File: src/rtl/alu_op_decode_stage.sv
// ----------------------------------------------------------------------------
// alu_op_decode_stage
//
// Decode-stage pipeline register. Accepts one fetched instruction per cycle
// over a valid/ready handshake, decodes the ALU subset (ADD/SUB/XOR/OR/AND in
// register and immediate forms) and holds the result for the execute stage.
// Anything outside the subset is still forwarded, flagged as unsupported with
// every ALU enable low, and counted in a saturating counter.
//
// Ports:
//   clk, rst_n          clock, asynchronous active-low reset
//   in_valid/in_ready   fetch-side handshake (in_ready = !out_valid || out_ready)
//   in_instr, in_pc     instruction word and its PC
//   flush               kills the held entry and any incoming instruction
//   out_valid/out_ready execute-side handshake
//   add_en..and_en      one-hot ALU enables, all zero when out_valid=0
//   use_imm, imm        operand 2 select and sign-extended I-type immediate
//   rs1, rs2, rd        register indices (rs2 forced to 0 for I-type)
//   out_pc              PC of the held instruction
//   unsupported         held instruction is outside the ALU subset
//   unsup_count         saturating count of accepted unsupported instructions
// ----------------------------------------------------------------------------
module alu_op_decode_stage #(
    parameter int unsigned CNT_W = 8
) (
    input  logic             clk,
    input  logic             rst_n,
    input  logic             in_valid,
    output logic             in_ready,
    input  logic [31:0]      in_instr,
    input  logic [31:0]      in_pc,
    input  logic             flush,
    output logic             out_valid,
    input  logic             out_ready,
    output logic             add_en,
    output logic             sub_en,
    output logic             xor_en,
    output logic             or_en,
    output logic             and_en,
    output logic             use_imm,
    output logic [31:0]      imm,
    output logic [4:0]       rs1,
    output logic [4:0]       rs2,
    output logic [4:0]       rd,
    output logic [31:0]      out_pc,
    output logic             unsupported,
    output logic [CNT_W-1:0] unsup_count
);

    localparam logic [6:0] OP_REG = 7'b0110011;
    localparam logic [6:0] OP_IMM = 7'b0010011;
    localparam logic [6:0] F7_BASE = 7'b0000000;
    localparam logic [6:0] F7_ALT  = 7'b0100000;

    localparam logic [CNT_W-1:0] CNT_MAX = '1;
    localparam logic [CNT_W-1:0] CNT_ONE = CNT_W'(1);

    // Enable vector bit positions.
    localparam int unsigned EN_ADD = 0;
    localparam int unsigned EN_SUB = 1;
    localparam int unsigned EN_XOR = 2;
    localparam int unsigned EN_OR  = 3;
    localparam int unsigned EN_AND = 4;

    // ------------------------------------------------------------------------
    // Combinational decode of the incoming instruction
    // ------------------------------------------------------------------------
    logic [6:0]  w_opcode;
    logic [2:0]  w_f3;
    logic [6:0]  w_f7;
    logic [4:0]  w_en;
    logic        w_use_imm;
    logic        w_unsup;
    logic [31:0] w_imm;
    logic [4:0]  w_rs2;
    logic        w_accept;
    logic        w_drain;

    assign w_opcode = in_instr[6:0];
    assign w_f3     = in_instr[14:12];
    assign w_f7     = in_instr[31:25];

    always_comb begin
        w_en      = 5'b00000;
        w_use_imm = 1'b0;
        if (w_opcode == OP_REG && w_f7 == F7_BASE) begin
            case (w_f3)
                3'b000:  w_en[EN_ADD] = 1'b1;
                3'b100:  w_en[EN_XOR] = 1'b1;
                3'b110:  w_en[EN_OR]  = 1'b1;
                3'b111:  w_en[EN_AND] = 1'b1;
                default: w_en = 5'b00000;
            endcase
        end else if (w_opcode == OP_REG && w_f7 == F7_ALT && w_f3 == 3'b000) begin
            w_en[EN_SUB] = 1'b1;
        end else if (w_opcode == OP_IMM) begin
            case (w_f3)
                3'b000:  w_en[EN_ADD] = 1'b1;
                3'b100:  w_en[EN_XOR] = 1'b1;
                3'b110:  w_en[EN_OR]  = 1'b1;
                3'b111:  w_en[EN_AND] = 1'b1;
                default: w_en = 5'b00000;
            endcase
            // Unsupported OP-IMM encodings (slti etc.) must not select imm.
            w_use_imm = |w_en;
        end
    end

    assign w_unsup = ~|w_en;
    assign w_imm   = w_use_imm ? {{20{in_instr[31]}}, in_instr[31:20]} : 32'h0;
    assign w_rs2   = w_use_imm ? 5'd0 : in_instr[24:20];

    // ------------------------------------------------------------------------
    // Handshake
    // ------------------------------------------------------------------------
    logic r_valid;

    assign in_ready = !r_valid || out_ready;
    assign w_accept = in_valid && in_ready && !flush;
    // Entry leaves without a replacement: consumed downstream or killed.
    assign w_drain  = flush || (r_valid && out_ready);

    // ------------------------------------------------------------------------
    // Pipeline register
    // ------------------------------------------------------------------------
    logic [4:0]       r_en;
    logic             r_use_imm;
    logic [31:0]      r_imm;
    logic [4:0]       r_rs1;
    logic [4:0]       r_rs2;
    logic [4:0]       r_rd;
    logic [31:0]      r_pc;
    logic             r_unsup;
    logic [CNT_W-1:0] r_cnt;

    always_ff @(posedge clk or negedge rst_n) begin
        if (!rst_n) begin
            r_valid   <= 1'b0;
            r_en      <= 5'b00000;
            r_use_imm <= 1'b0;
            r_imm     <= 32'h0;
            r_rs1     <= 5'd0;
            r_rs2     <= 5'd0;
            r_rd      <= 5'd0;
            r_pc      <= 32'h0;
            r_unsup   <= 1'b0;
            r_cnt     <= '0;
        end else if (w_accept) begin
            r_valid   <= 1'b1;
            r_en      <= w_en;
            r_use_imm <= w_use_imm;
            r_imm     <= w_imm;
            r_rs1     <= in_instr[19:15];
            r_rs2     <= w_rs2;
            r_rd      <= in_instr[11:7];
            r_pc      <= in_pc;
            r_unsup   <= w_unsup;
            if (w_unsup && r_cnt != CNT_MAX) begin
                r_cnt <= r_cnt + CNT_ONE;
            end
        end else if (w_drain) begin
            // Enables are cleared so the ALU never sees a stale operation.
            r_valid <= 1'b0;
            r_en    <= 5'b00000;
            r_unsup <= 1'b0;
        end
    end

    // ------------------------------------------------------------------------
    // Outputs
    // ------------------------------------------------------------------------
    assign out_valid   = r_valid;
    assign add_en      = r_en[EN_ADD];
    assign sub_en      = r_en[EN_SUB];
    assign xor_en      = r_en[EN_XOR];
    assign or_en       = r_en[EN_OR];
    assign and_en      = r_en[EN_AND];
    assign use_imm     = r_use_imm;
    assign imm         = r_imm;
    assign rs1         = r_rs1;
    assign rs2         = r_rs2;
    assign rd          = r_rd;
    assign out_pc      = r_pc;
    assign unsupported = r_unsup;
    assign unsup_count = r_cnt;

endmodule

File: config.mk
export PLATFORM = asap7
export DESIGN_NAME = alu_op_decode_stage
export DESIGN_NICKNAME = d
export VERILOG_FILES = /design/src/rtl/alu_op_decode_stage.sv
export SDC_FILE = /design/constraint.sdc
export NUM_CORES = 1
export LEC_CHECK = 0
export ABC_CLOCK_PERIOD_IN_PS = 300
export BUFFER_PORTS_ARGS = -buffer_cell BUFx2_ASAP7_75t_R
export CAP_MARGIN = 5
export CORE_MARGIN = 1
export CORE_UTILIZATION = 50
export CORNER = TC
export CTS_CLUSTER_DIAMETER = 5
export DETAILED_ROUTE_END_ITERATION = 10
export GPL_TIMING_DRIVEN = 0
export PLACE_DENSITY = 0.82
export SYNTH_ARGS = -nofsm -noshare
export SYNTH_HDL_FRONTEND = slang
export SYNTH_SLANG_ARGS = --single-unit
File: constraint.sdc
# times in ps, capacitances in fF
create_clock -name clk -period 300 [get_ports clk]
set_input_delay 60 -clock clk [delete_from_list [all_inputs] [get_ports clk]]
set_output_delay 60 -clock clk [all_outputs]
set_load 10 [all_outputs]
### Word-level counts from Yosys, hierarchy flattened

Index checks and enable logic that the tools add are counted.

| cells by class | value |
|---|---|
| $add $sub $neg | 1 |
| $mul | 0 |
| div/mod/pow operators | 0 |
| order comparisons | 0 |
| equal/unequal tests | 7 |
| shift-type cells | 0 |
| muxes and demuxes | 34 |
| bitwise gates (word level) | 0 |
| reductions and logical operators | 18 |

Operators with widths:

| cell | number |
|---|---|
| $mux 32 | 1 |
| $mux 1 | 27 |
| $mux 5 | 5 |
| $eq 7x6->1 const B | 2 |
| $reduce_or 5->1 | 2 |
| $eq 3x3->1 const B | 3 |
| $add 8x1->8 const B | 1 |
| $ne 8x8->1 const B | 1 |
| $eq 7x5->1 const B | 1 |
| $logic_and 1x1->1 | 7 |
| $logic_not 7->1 | 1 |
| $logic_not 1->1 | 3 |
| $logic_not 3->1 | 1 |
| $mux 3 | 1 |
| $logic_or 1x1->1 | 2 |
| $reduce_and 2->1 | 1 |
| $reduce_bool 2->1 | 1 |

| word-level totals | value |
|---|---|
| bits in registers | 95 |
| latch bits | 0 |
| RAM bits | 0 |
| bits in read-only memories | 0 |
| input port bits | 69 |
| output and inout bits | 96 |
| logic and storage cells | 70 |
| memories kept | 0 |

### Logic depth before layout (Yosys ltp)

Gate-level depths: netlist (run 1).

| logic depth | value |
|---|---|
| depth after elaboration | 12 |
| gate-level depth with buffers | 7 |
| gate-level depth less buffers | 6 |

### Least setup slack after synthesis (run 1)

OpenSTA, ideal clock, no wires.

| path | value |
|---|---|
| kind | reg2reg |
| start | register r_valid (netlist: out_valid) |
| end | register r_cnt[2] (netlist: unsup_count[2]) |
| setup time | 28.3 ps |
| arrival time | 263.9 ps |
| data required time | 271.7 ps |
| path slack | 7.8 ps |
| stages on the path, launching flop included | 8 |
| buffers on the path | 1 |
| period minus slack after synthesis | 292.2 ps |
| cells stage by stage | DFFASRHQNx1 > NOR2x1 > INVx2 > AND3x1 > OA21x2 > BUFx6f > AND5x1 > XNOR2x1 |

| between the ends | value |
|---|---|
| longest elaborated chain between the ends | 5 |

RTL lines:

| what | line | RTL |
|---|---|---|
| start: declaration | 116 | `logic r_valid;` |
| start signal: assignment | 138 | `r_valid <= 1'b0;` |
| start signal: assignment | 149 | `r_valid <= 1'b1;` |
| start signal: assignment | 163 | `r_valid <= 1'b0;` |
| $logic_not 1->1 | 118 | `assign in_ready = !r_valid \|\| out_ready;` |
| $logic_or 1x1->1 | 118 |  |
| via in_ready | 29 | `output logic in_ready,` |
| $logic_and 1x1->1 (2 in series) | 119 | `assign w_accept = in_valid && in_ready && !flush;` |
| $reduce_and 2->1 (no source line) | -- |  |
| end signal: assignment | 159 | `r_cnt <= r_cnt + CNT_ONE;` |
| end: declaration | 134 | `logic [CNT_W-1:0] r_cnt;` |

The timed path passes the listed nets, and every way through them passes these cells.
A chain may end at the register's enable or synchronous reset.

==> results of run 1 <==
==> cell usage in the layout (no fill, tap or decap), drive strengths merged <==
| cell type | count |
|---|---|
| BUF | 213 |
| INV | 86 |
| DFFASRHQN | 75 |
| TIEHI | 75 |
| AO21 | 45 |
| AND2 | 44 |
| AO22 | 12 |
| OR2 | 8 |
| NOR2 | 6 |
| XNOR2 | 6 |
| OR3 | 6 |
| AO32 | 5 |
| OA211 | 5 |
| AND3 | 3 |
| OA21 | 3 |
| AND5 | 3 |
| AND4 | 3 |
| OR4 | 3 |
| NAND2 | 2 |
| OR5 | 2 |
| NAND3 | 1 |
| AOI21 | 1 |
| OAI22 | 1 |
==> sequential cells by signal, summed over array words and instances, names as in the netlist <==
| signal | cells |
|---|---|
| unsupported | 1 |
| rs1 | 5 |
| rs2 | 5 |
| out_valid | 1 |
| rd | 5 |
| r_en | 5 |
| unsup_count | 8 |
| imm | 12 |
| out_pc | 32 |
| use_imm | 1 |
==> final cells by class <==
type	instances	share of cell area (%)
clock inverters	2	0.2286
multi-input cells	159	22.70
flip-flops and latches	75	40.53
inverters	84	5.321
plain buffers	34	3.658
tie cells	75	4.677
clock buffers	13	2.099
well taps	72	2.993
repair buffers	166	17.79
==> where the power goes <==
part	total, mW	switching (mW)	internal (mW)	leakage (nW)
Sequential	0.312	0.0292	0.283	12.4
Clock	0.188	0.0994	0.0885	2.02
Combinational	0.362	0.255	0.107	38.0
==> cell families (layout without fill, tap and decap cells) <==
logic type | Yosys count | count (layout) | share of synthesized area, %
other | 1 | 75 | 0.08641
and+or+nand+nor | 81 | 81 | 14.75
buffers and inverters | 118 | 299 | 12.33
xor gates and xnor gates | 6 | 6 | 2.074
DFF | 75 | 75 | 56.16
AOI/OAI and AO/OA | 72 | 72 | 14.60
==> critical path, delay by kind of cell, from the launching register on <==
family,cells,cell delay (ps)
buf+inv,3,91
flops,1,73
==> routing by layer <==
layer	share of wire, %	up-vias	global-route usage [%]
M7	0	-	0
M4	10	84	2.987
M5	6.4	0	4.517
M6	0	0	0
M2	37	2075	21.32
M3	47	317	18.28
M1	-	1496	-
==> what timing repair did <==
action,in CTS,in global routing
endpoints found under the setup margin,22,28
setup buffers,0,0
hold endpoints to repair,0,2
resized for setup,2,3
pin swaps,0,0
hold buffers,0,1
==> through the flow <==
| stage | instances | total power [mW] | area, sq um |
|---|---|---|---|
| 6_report | 680 | 0.8626 | 70.14 |
| 5_1_grt | 680 | 0.8861 | 70.14 |
| 4_1_cts | 678 | 0.8632 | 69.58 |
| 3_5_place_dp | 663 | 0.6813 | 67.91 |
| 3_3_place_gp | 663 | 0.6776 | 67.91 |
| 2_1_floorplan | 427 | 0.5915 | 53.86 |
==> worst max-delay path by stage <==
stage / startpoint / to / depth (start not counted)
6_report: imm[30] / imm[14] / 3
5_1_grt: imm[30] / imm[14] / 3
4_1_cts: out_valid / imm[4] / 6
3_5_place_dp: out_ready / imm[30] / 7
3_3_place_gp: out_ready / imm[30] / 7
2_1_floorplan: out_valid / unsup_count[2] / 7
==> results.cfg, run 1 <==
[drt]
wl_m3_um = 534
wl_m2_um = 418
wirelength_um = 1143
drt_iter0_drc = 125
drc_errors = 0
wl_m4_um = 116
ant_nets = 0
wl_per_cell_um = 1.681
avgViaCountPerCell = 5.841
drt_pass1_iterations = 4
dr_total_vias = 3972

[sta]
setup_viol = 0
worstMarginPinSlew_ps = 111.3
final.setup_skew_ps = 5.430
setup_tns_ps = 0
finalHoldViolCount = 0
drv_slew = 0
fin_crit_sh_pct = 97.03
setup_slack_ps = 8.924
finalHoldWorstSlack_ps = 10.42
timing.slew.headroom_pct = 65.22
fmax_mhz = 3436
grt_setup_unrepaired = false
fin_crit_ps = 291.1

[critical_path]
worstPathArrival_ps = 231
r2r_setup_slack_ps = 13
slowest_stage = DFFASRHQNx1
worst_path_most_repeated_cell = BUFx2
required_ps = 240
crit_fanout = 22
critical_path.max_stage_delay_ps = 73
regToRegEndpoint = imm[9]
worstSetupStartpointType = flop
rr_startpoint = out_valid
crit_type = flop to output pin
reg2reg_depth = 6
path_cells = INVx4 > BUFx2 > BUFx2
setup.worst_path.end_class = output pin

[job]
maxCapViolCount = 0

[clock_tree]
cts_tree = built
insertion_delay_ps = 62
cts_buffer_depth = 2
cts_buffers = 9
root_buffer = BUFx2
htree_levels = 3
clock-sinks = 75
clk_pin_slew_ps = 35

[min_path]
holdPathEnd = imm[3]
worstHoldStart = in_instr[23]
whs_path_depth = 2
hold_class = primary input to flop

[layout]
antennaDiodeCount = 0
multiInputGateArea_sq_um = 15.92
ff_latch_area_sq_um = 28.43
nets = 673
finalCoreUtilization_pct = 72.24
drive_above_1_share_pct = 48.19
syn2layout_area_growth_pct = 38.57
nFillCells = 569

[global_route]
grt_pass1_wl_um = 1815
grt_usage_pct = 9.529
first_global_vias = 3779
grt_max_degree = 76
overflow = 0

[synth]
ys_warn_count = 1
ys_types = 28
synthTopCellsByCount = INVx1 (83), DFFASRHQNx1 (75), AO21x1 (45), AND2x2 (44), BUFx2 (33)
avgSynthCellArea_sq_um = 0.1434
synth_seq_cells = 75
async_reset_ff_share_pct = 100.0
synthDominantCellAreaShare_pct = 56.16
yosysTopAreaCell = DFFASRHQNx1
ys.flop_type = DFFASRHQNx1
synth_cells = 353
ys_seq_area_share_pct = 56.16
syn_area_sq_um = 50.62
ys_top_cells_by_area = DFFASRHQNx1 (56%), AO21x1 (7.8%), AND2x2 (7.6%)
yosysMostFrequentCell = INVx1

[floorplan]
initial_utilization_pct = 52.13
die_width_um = 12.06
num_rows = 36
ioPinCount = 165
die_area_sq_um = 145.5
fp.dieH_um = 12.06
core_area_sq_um = 97.10

[placement]
gp_congestion = 0.5450
io_buffers = 164
dp_hpwl_um = 917.5
place_ws_ps = 7.098

[run_status]
status = completed

[power_and_ir_drop]
p_leak_nw = 52.44
vdd_drop_max_mv = 4.163
p_per_area_nw_per_um2 = 12300
No activity file was read; power rests on OpenSTA's default activity.
==> inputs of run 2 (changes only) <==
PLACE_DENSITY = default   (was 0.82)
PLACE_DENSITY_LB_ADDON = 0.05   (was default)
==> results.cfg, run 2 (synthesized netlist as in run 1, its figures left out) <==
[run_status]
status = completed

[global_route]
grt_pass1_wl_um = 1761
overflow = 0
grt_usage_pct = 9.263
first_global_vias = 3806
grt_max_degree = 31

[floorplan]
ioPinCount = 165
die_area_sq_um = 145.5
core_area_sq_um = 97.10
initial_utilization_pct = 52.13
die_width_um = 12.06
fp.dieH_um = 12.06
num_rows = 36

[power_and_ir_drop]
pwr-share-clk_pct = 20.6
p_leak_nw = 54.12
vdd_drop_max_mv = 5.183
p_per_area_nw_per_um2 = 11980
power_switching_uw = 391.0
p_comb_share_pct = 42.7
power_frac_seq_pct = 36.7
intPower_uw = 459.5
netSwitchingFraction_pct = 45.97

[critical_path]
path_cells = NOR2x1 > OR3x2 > OR3x1 > NOR2x1 > BUFx3 > AO22x2
required_ps = 346
worstSetupStartpointType = flop
regToRegEndpoint = imm[3]
critical_path.max_stage_delay_ps = 74
slowest_stage = DFFASRHQNx1
rr_startpoint = out_valid
reg2reg_depth = 6
worstPathArrival_ps = 335
setup.worst_path.end_class = flop
r2r_setup_slack_ps = 11
crit_type = flop to flop
worst_path_most_repeated_cell = NOR2x1
crit_fanout = 10

[clock_tree]
root_buffer = BUFx2
htree_levels = 3
cts_buffers = 9
cts_tree = built
postCtsSetupBuffers = 0
insertion_delay_ps = 65
clock-sinks = 75
clk_pin_slew_ps = 41
cts_buffer_depth = 2

[sta]
fmax_mhz = 3455
setup_viol = 0
worstMarginPinSlew_ps = 53.43
grt_setup_unrepaired = false
drv_slew = 0
timing.slew.headroom_pct = 83.30
fin_crit_sh_pct = 96.48
finalHoldWorstSlack_ps = 7.003
fin_crit_ps = 289.5
setup_tns_ps = 0
finalHoldViolCount = 0
final.setup_skew_ps = 7.811

[layout]
drive_above_1_share_pct = 48.53
syn2layout_area_growth_pct = 40.24
most-common-layout-cells = BUFx2 (188), INVx1 (82), DFFASRHQNx1 (75), TIEHIx1 (75), AO21x1 (45)
largest_reg_flops = 32
fin_cells = 684
final_area_sq_um = 70.99
final_common_cell = BUFx2
antennaDiodeCount = 0
nFillCells = 538
nets = 676

[job]
maxCapViolCount = 0

[placement]
dp_hpwl_um = 902
gp_congestion = 0.5221
place_area_sq_um = 68.79
dp.cells = 666
io_buffers = 164

[min_path]
worstHoldStart = in_instr[28]
hold_class = primary input to flop
holdPathEnd = imm[8]
whs_path_depth = 2

[drt]
wl_m2_um = 391
wl_m4_um = 121
wl_per_cell_um = 1.629
wirelength_um = 1114
wl_m3_um = 514
drt_pass1_iterations = 4
dr_total_vias = 3946
drc_errors = 0
drt_iter0_drc = 51
ant_nets = 0
avgViaCountPerCell = 5.769
==> run 2: cell types whose count changed in the layout (fill, tap and decap cells not counted) <==
cell          previous run  this run
BUFx2                  205       188
BUFx12                   0         1
CKINVDCx5p33             0         1
BUFx3                    2        21
BUFx16f                  0         2
BUFx24                   1         0
BUFx10                   4         2
INVx3                    1         2
==> run 2: critical path: cells and delay by family, from the launching register on <==
family | cells | cell delay [ps]
buf+inv | 1 | 31
flops | 1 | 74
compound gates | 1 | 24
simple gates | 4 | 138
==> run 2: worst max path at each step <==
| stage | from | endpoint | cells after the start |
|---|---|---|---|
| 4_1_cts | imm[30] | imm[20] | 3 |
| 3_5_place_dp | in_instr[27] | unsup_count[2] | 7 |
| 5_1_grt | out_valid | imm[3] | 6 |
| 3_3_place_gp | in_instr[26] | unsup_count[2] | 7 |
| 6_report | out_valid | imm[3] | 6 |
| 2_1_floorplan | out_valid | unsup_count[2] | 7 |
==> run 2: per-stage QoR <==
stage / utilization [%] / total power, mW / setup slack [ps]
6_report: 73.11 / 0.8505 / 10.55
5_1_grt: 73.11 / 0.8748 / 1.733
4_1_cts: 72.79 / 0.8542 / 4.376
3_5_place_dp: 70.84 / 0.6838 / 6.376
3_3_place_gp: 69.94 / 0.6773 / 8.707
2_1_floorplan: - / 0.5915 / 7.817
==> run 2: area by class of cell <==
type / count / area [sq um] / share of cell area [%]
buffer: 34 / 2.566 / 3.615
sequential: 75 / 28.43 / 40.05
clock buffer: 12 / 1.137 / 1.602
clock inverter: 4 / 0.5686 / 0.8010
timing repair buffer: 169 / 13.27 / 18.69
tap: 72 / 2.100 / 2.957
tie: 75 / 3.281 / 4.621
inverter: 84 / 3.718 / 5.237
multi-input combinational: 159 / 15.92 / 22.43
==> run 2: power by group through the flow <==
stage               Sequential, mW  Combinational, mW  Clock, mW
finish                       0.312              0.363      0.175
CTS                          0.312              0.365      0.177
floorplan                    0.316              0.275          0
global placement             0.320              0.358          0
detailed placement           0.320              0.363          0
global route                 0.315              0.375      0.185
==> run 2: what timing repair did <==
action,CTS,global route
endpoints found under the setup margin,25,28
gates cloned,0,0
hold endpoints to repair,2,0
hold buffers,2,0
resized for setup,3,21
==> run 2: routing by layer <==
layer / track usage, % / share of wire, % / up-vias
M1: - / - / 1505
M2: 19.41 / 35 / 2062
M3: 17.77 / 46 / 285
M4: 3.828 / 11 / 94
M5: 4.910 / 7.7 / 0
M6: 0 / 0 / 0
M7: 0 / 0 / -
==> inputs of run 3 (changes only) <==
--- a/constraint.sdc
+++ b/constraint.sdc
@@ -4,2 +4,2 @@
 set_output_delay 60 -clock clk [all_outputs]
-set_load 10 [all_outputs]
+set_load 1 [all_outputs]
==> results.cfg, run 3 (synthesized netlist as in run 1, its figures left out) <==
[run_status]
status = completed

[global_route]
overflow = 0
grt_max_degree = 31
grt_usage_pct = 9.263
first_global_vias = 3806
grt_pass1_wl_um = 1761

[job]
maxCapViolCount = 0

[floorplan]
core_area_sq_um = 97.10
die_width_um = 12.06
num_rows = 36
fp.dieH_um = 12.06
ioPinCount = 165
initial_utilization_pct = 52.13
die_area_sq_um = 145.5

[critical_path]
reg2reg_depth = 6
r2r_setup_slack_ps = 10
required_ps = 346
worstSetupStartpointType = flop
worst_path_most_repeated_cell = NOR2x1
crit_fanout = 10
cp_num_buf_inv = 1
rr_startpoint = out_valid
slowest_stage = DFFASRHQNx1
regToRegEndpoint = imm[3]
worstPathArrival_ps = 336
crit_family = simple AND/OR/NAND/NOR gates
setup.worst_path.end_class = flop
critical_path.max_stage_delay_ps = 74
crit_type = flop to flop
path_cells = NOR2x1 > OR3x2 > OR3x1 > NOR2x1 > BUFx3 > AO22x2

[layout]
nets = 676
antennaDiodeCount = 0
largest_reg_flops = 32
fin_cells = 684
most-common-layout-cells = BUFx2 (208), INVx1 (82), DFFASRHQNx1 (75), TIEHIx1 (75), AO21x1 (45)
syn2layout_area_growth_pct = 39.63
drive_above_1_share_pct = 48.53
final_common_cell = BUFx2

[clock_tree]
root_buffer = BUFx2
htree_levels = 3
cts_tree = built
clk_pin_slew_ps = 42
cts_buffers = 9
clock-sinks = 75
insertion_delay_ps = 65
postCtsSetupBuffers = 0
cts_buffer_depth = 2

[power_and_ir_drop]
intPower_uw = 456.9
power_switching_uw = 231.4
p_per_area_nw_per_um2 = 9740
p_leak_nw = 52.74
pwr-share-clk_pct = 25.5
finalPower_uw = 688.4
vdd_drop_max_mv = 3.459
p_comb_share_pct = 29.2
netSwitchingFraction_pct = 33.62
power_frac_seq_pct = 45.3

[drt]
ant_nets = 0
drc_errors = 0
dr_total_vias = 3943
drt_pass1_iterations = 6
drt_iter0_drc = 54
wirelength_um = 1111
wl_m3_um = 511
wl_per_cell_um = 1.624
wl_m4_um = 123
wl_m2_um = 389
avgViaCountPerCell = 5.765

[sta]
fin_crit_sh_pct = 96.62
setup_viol = 0
worstMarginPinSlew_ps = 66.55
timing.slew.headroom_pct = 79.20
finalHoldViolCount = 0
drv_slew = 0
fmax_mhz = 3450
finalHoldWorstSlack_ps = 7.009
setup_tns_ps = 0
grt_setup_unrepaired = false
fin_crit_ps = 289.9
final.setup_skew_ps = 8.061

[placement]
gp_congestion = 0.5221
dp_hpwl_um = 902
io_buffers = 164
dp.cells = 666

[min_path]
worstHoldStart = in_instr[28]
hold_class = primary input to flop
whs_path_depth = 2
holdPathEnd = imm[8]
[run 3: power groups by stage]
stage               Combinational (mW)  Clock [mW]  Sequential, mW
finish                           0.201       0.176           0.312
global route                     0.213       0.185           0.315
CTS                              0.203       0.177           0.312
detailed placement               0.201           0           0.320
global placement                 0.195           0           0.320
floorplan                        0.115           0           0.316
[run 3: routing by layer]
layer,share of wire (%),track usage [%],up-vias
M1,-,-,1504
M2,35,19.41,2062
M3,46,17.77,281
M4,11,3.828,94
M5,7.8,4.910,2
M6,0,0,0
M7,0,0,-
[run 3: worst max path at each step]
stage	start	end	cells after the start
after floorplan	out_valid	unsup_count[2]	7
after global placement	in_instr[26]	unsup_count[2]	7
after detailed placement	in_instr[27]	unsup_count[2]	7
after CTS	out_valid	imm[3]	6
after global routing	out_valid	imm[3]	6
final	out_valid	imm[3]	6
[run 3: through the flow]
step	setup slack, ps	util (%)	area (sq um)
after floorplan	33.73	-	53.86
after global placement	8.707	69.94	67.91
after detailed placement	6.376	70.84	68.79
after CTS	5.441	72.78	70.67
after global routing	1.733	72.79	70.68
final	10.13	72.79	70.68
[run 3: layout make-up]
type / count / area [sq um]
Buffer: 34 / 2.566
Inverter: 84 / 3.703
Timing Repair Buffer: 169 / 12.98
Clock inverter: 4 / 0.5686
Tap cell: 72 / 2.100
Sequential cell: 75 / 28.43
Tie cell: 75 / 3.281
Clock buffer: 12 / 1.137
Multi-Input combinational cell: 159 / 15.92
Fill cell: 536 / 26.42
[run 3: timing repair]
action	CTS	global route
endpoints found under the hold margin	2	0
resized for setup	2	1
setup endpoints to repair	24	8
hold buffers	2	0
[run 3: worst reg2reg max path: stages (launching register included)]
cell and delay, ps:
DFFASRHQNx1 74, NOR2x1 29, OR3x2 51, OR3x1 38, NOR2x1 21, BUFx3 32, AO22x2 25
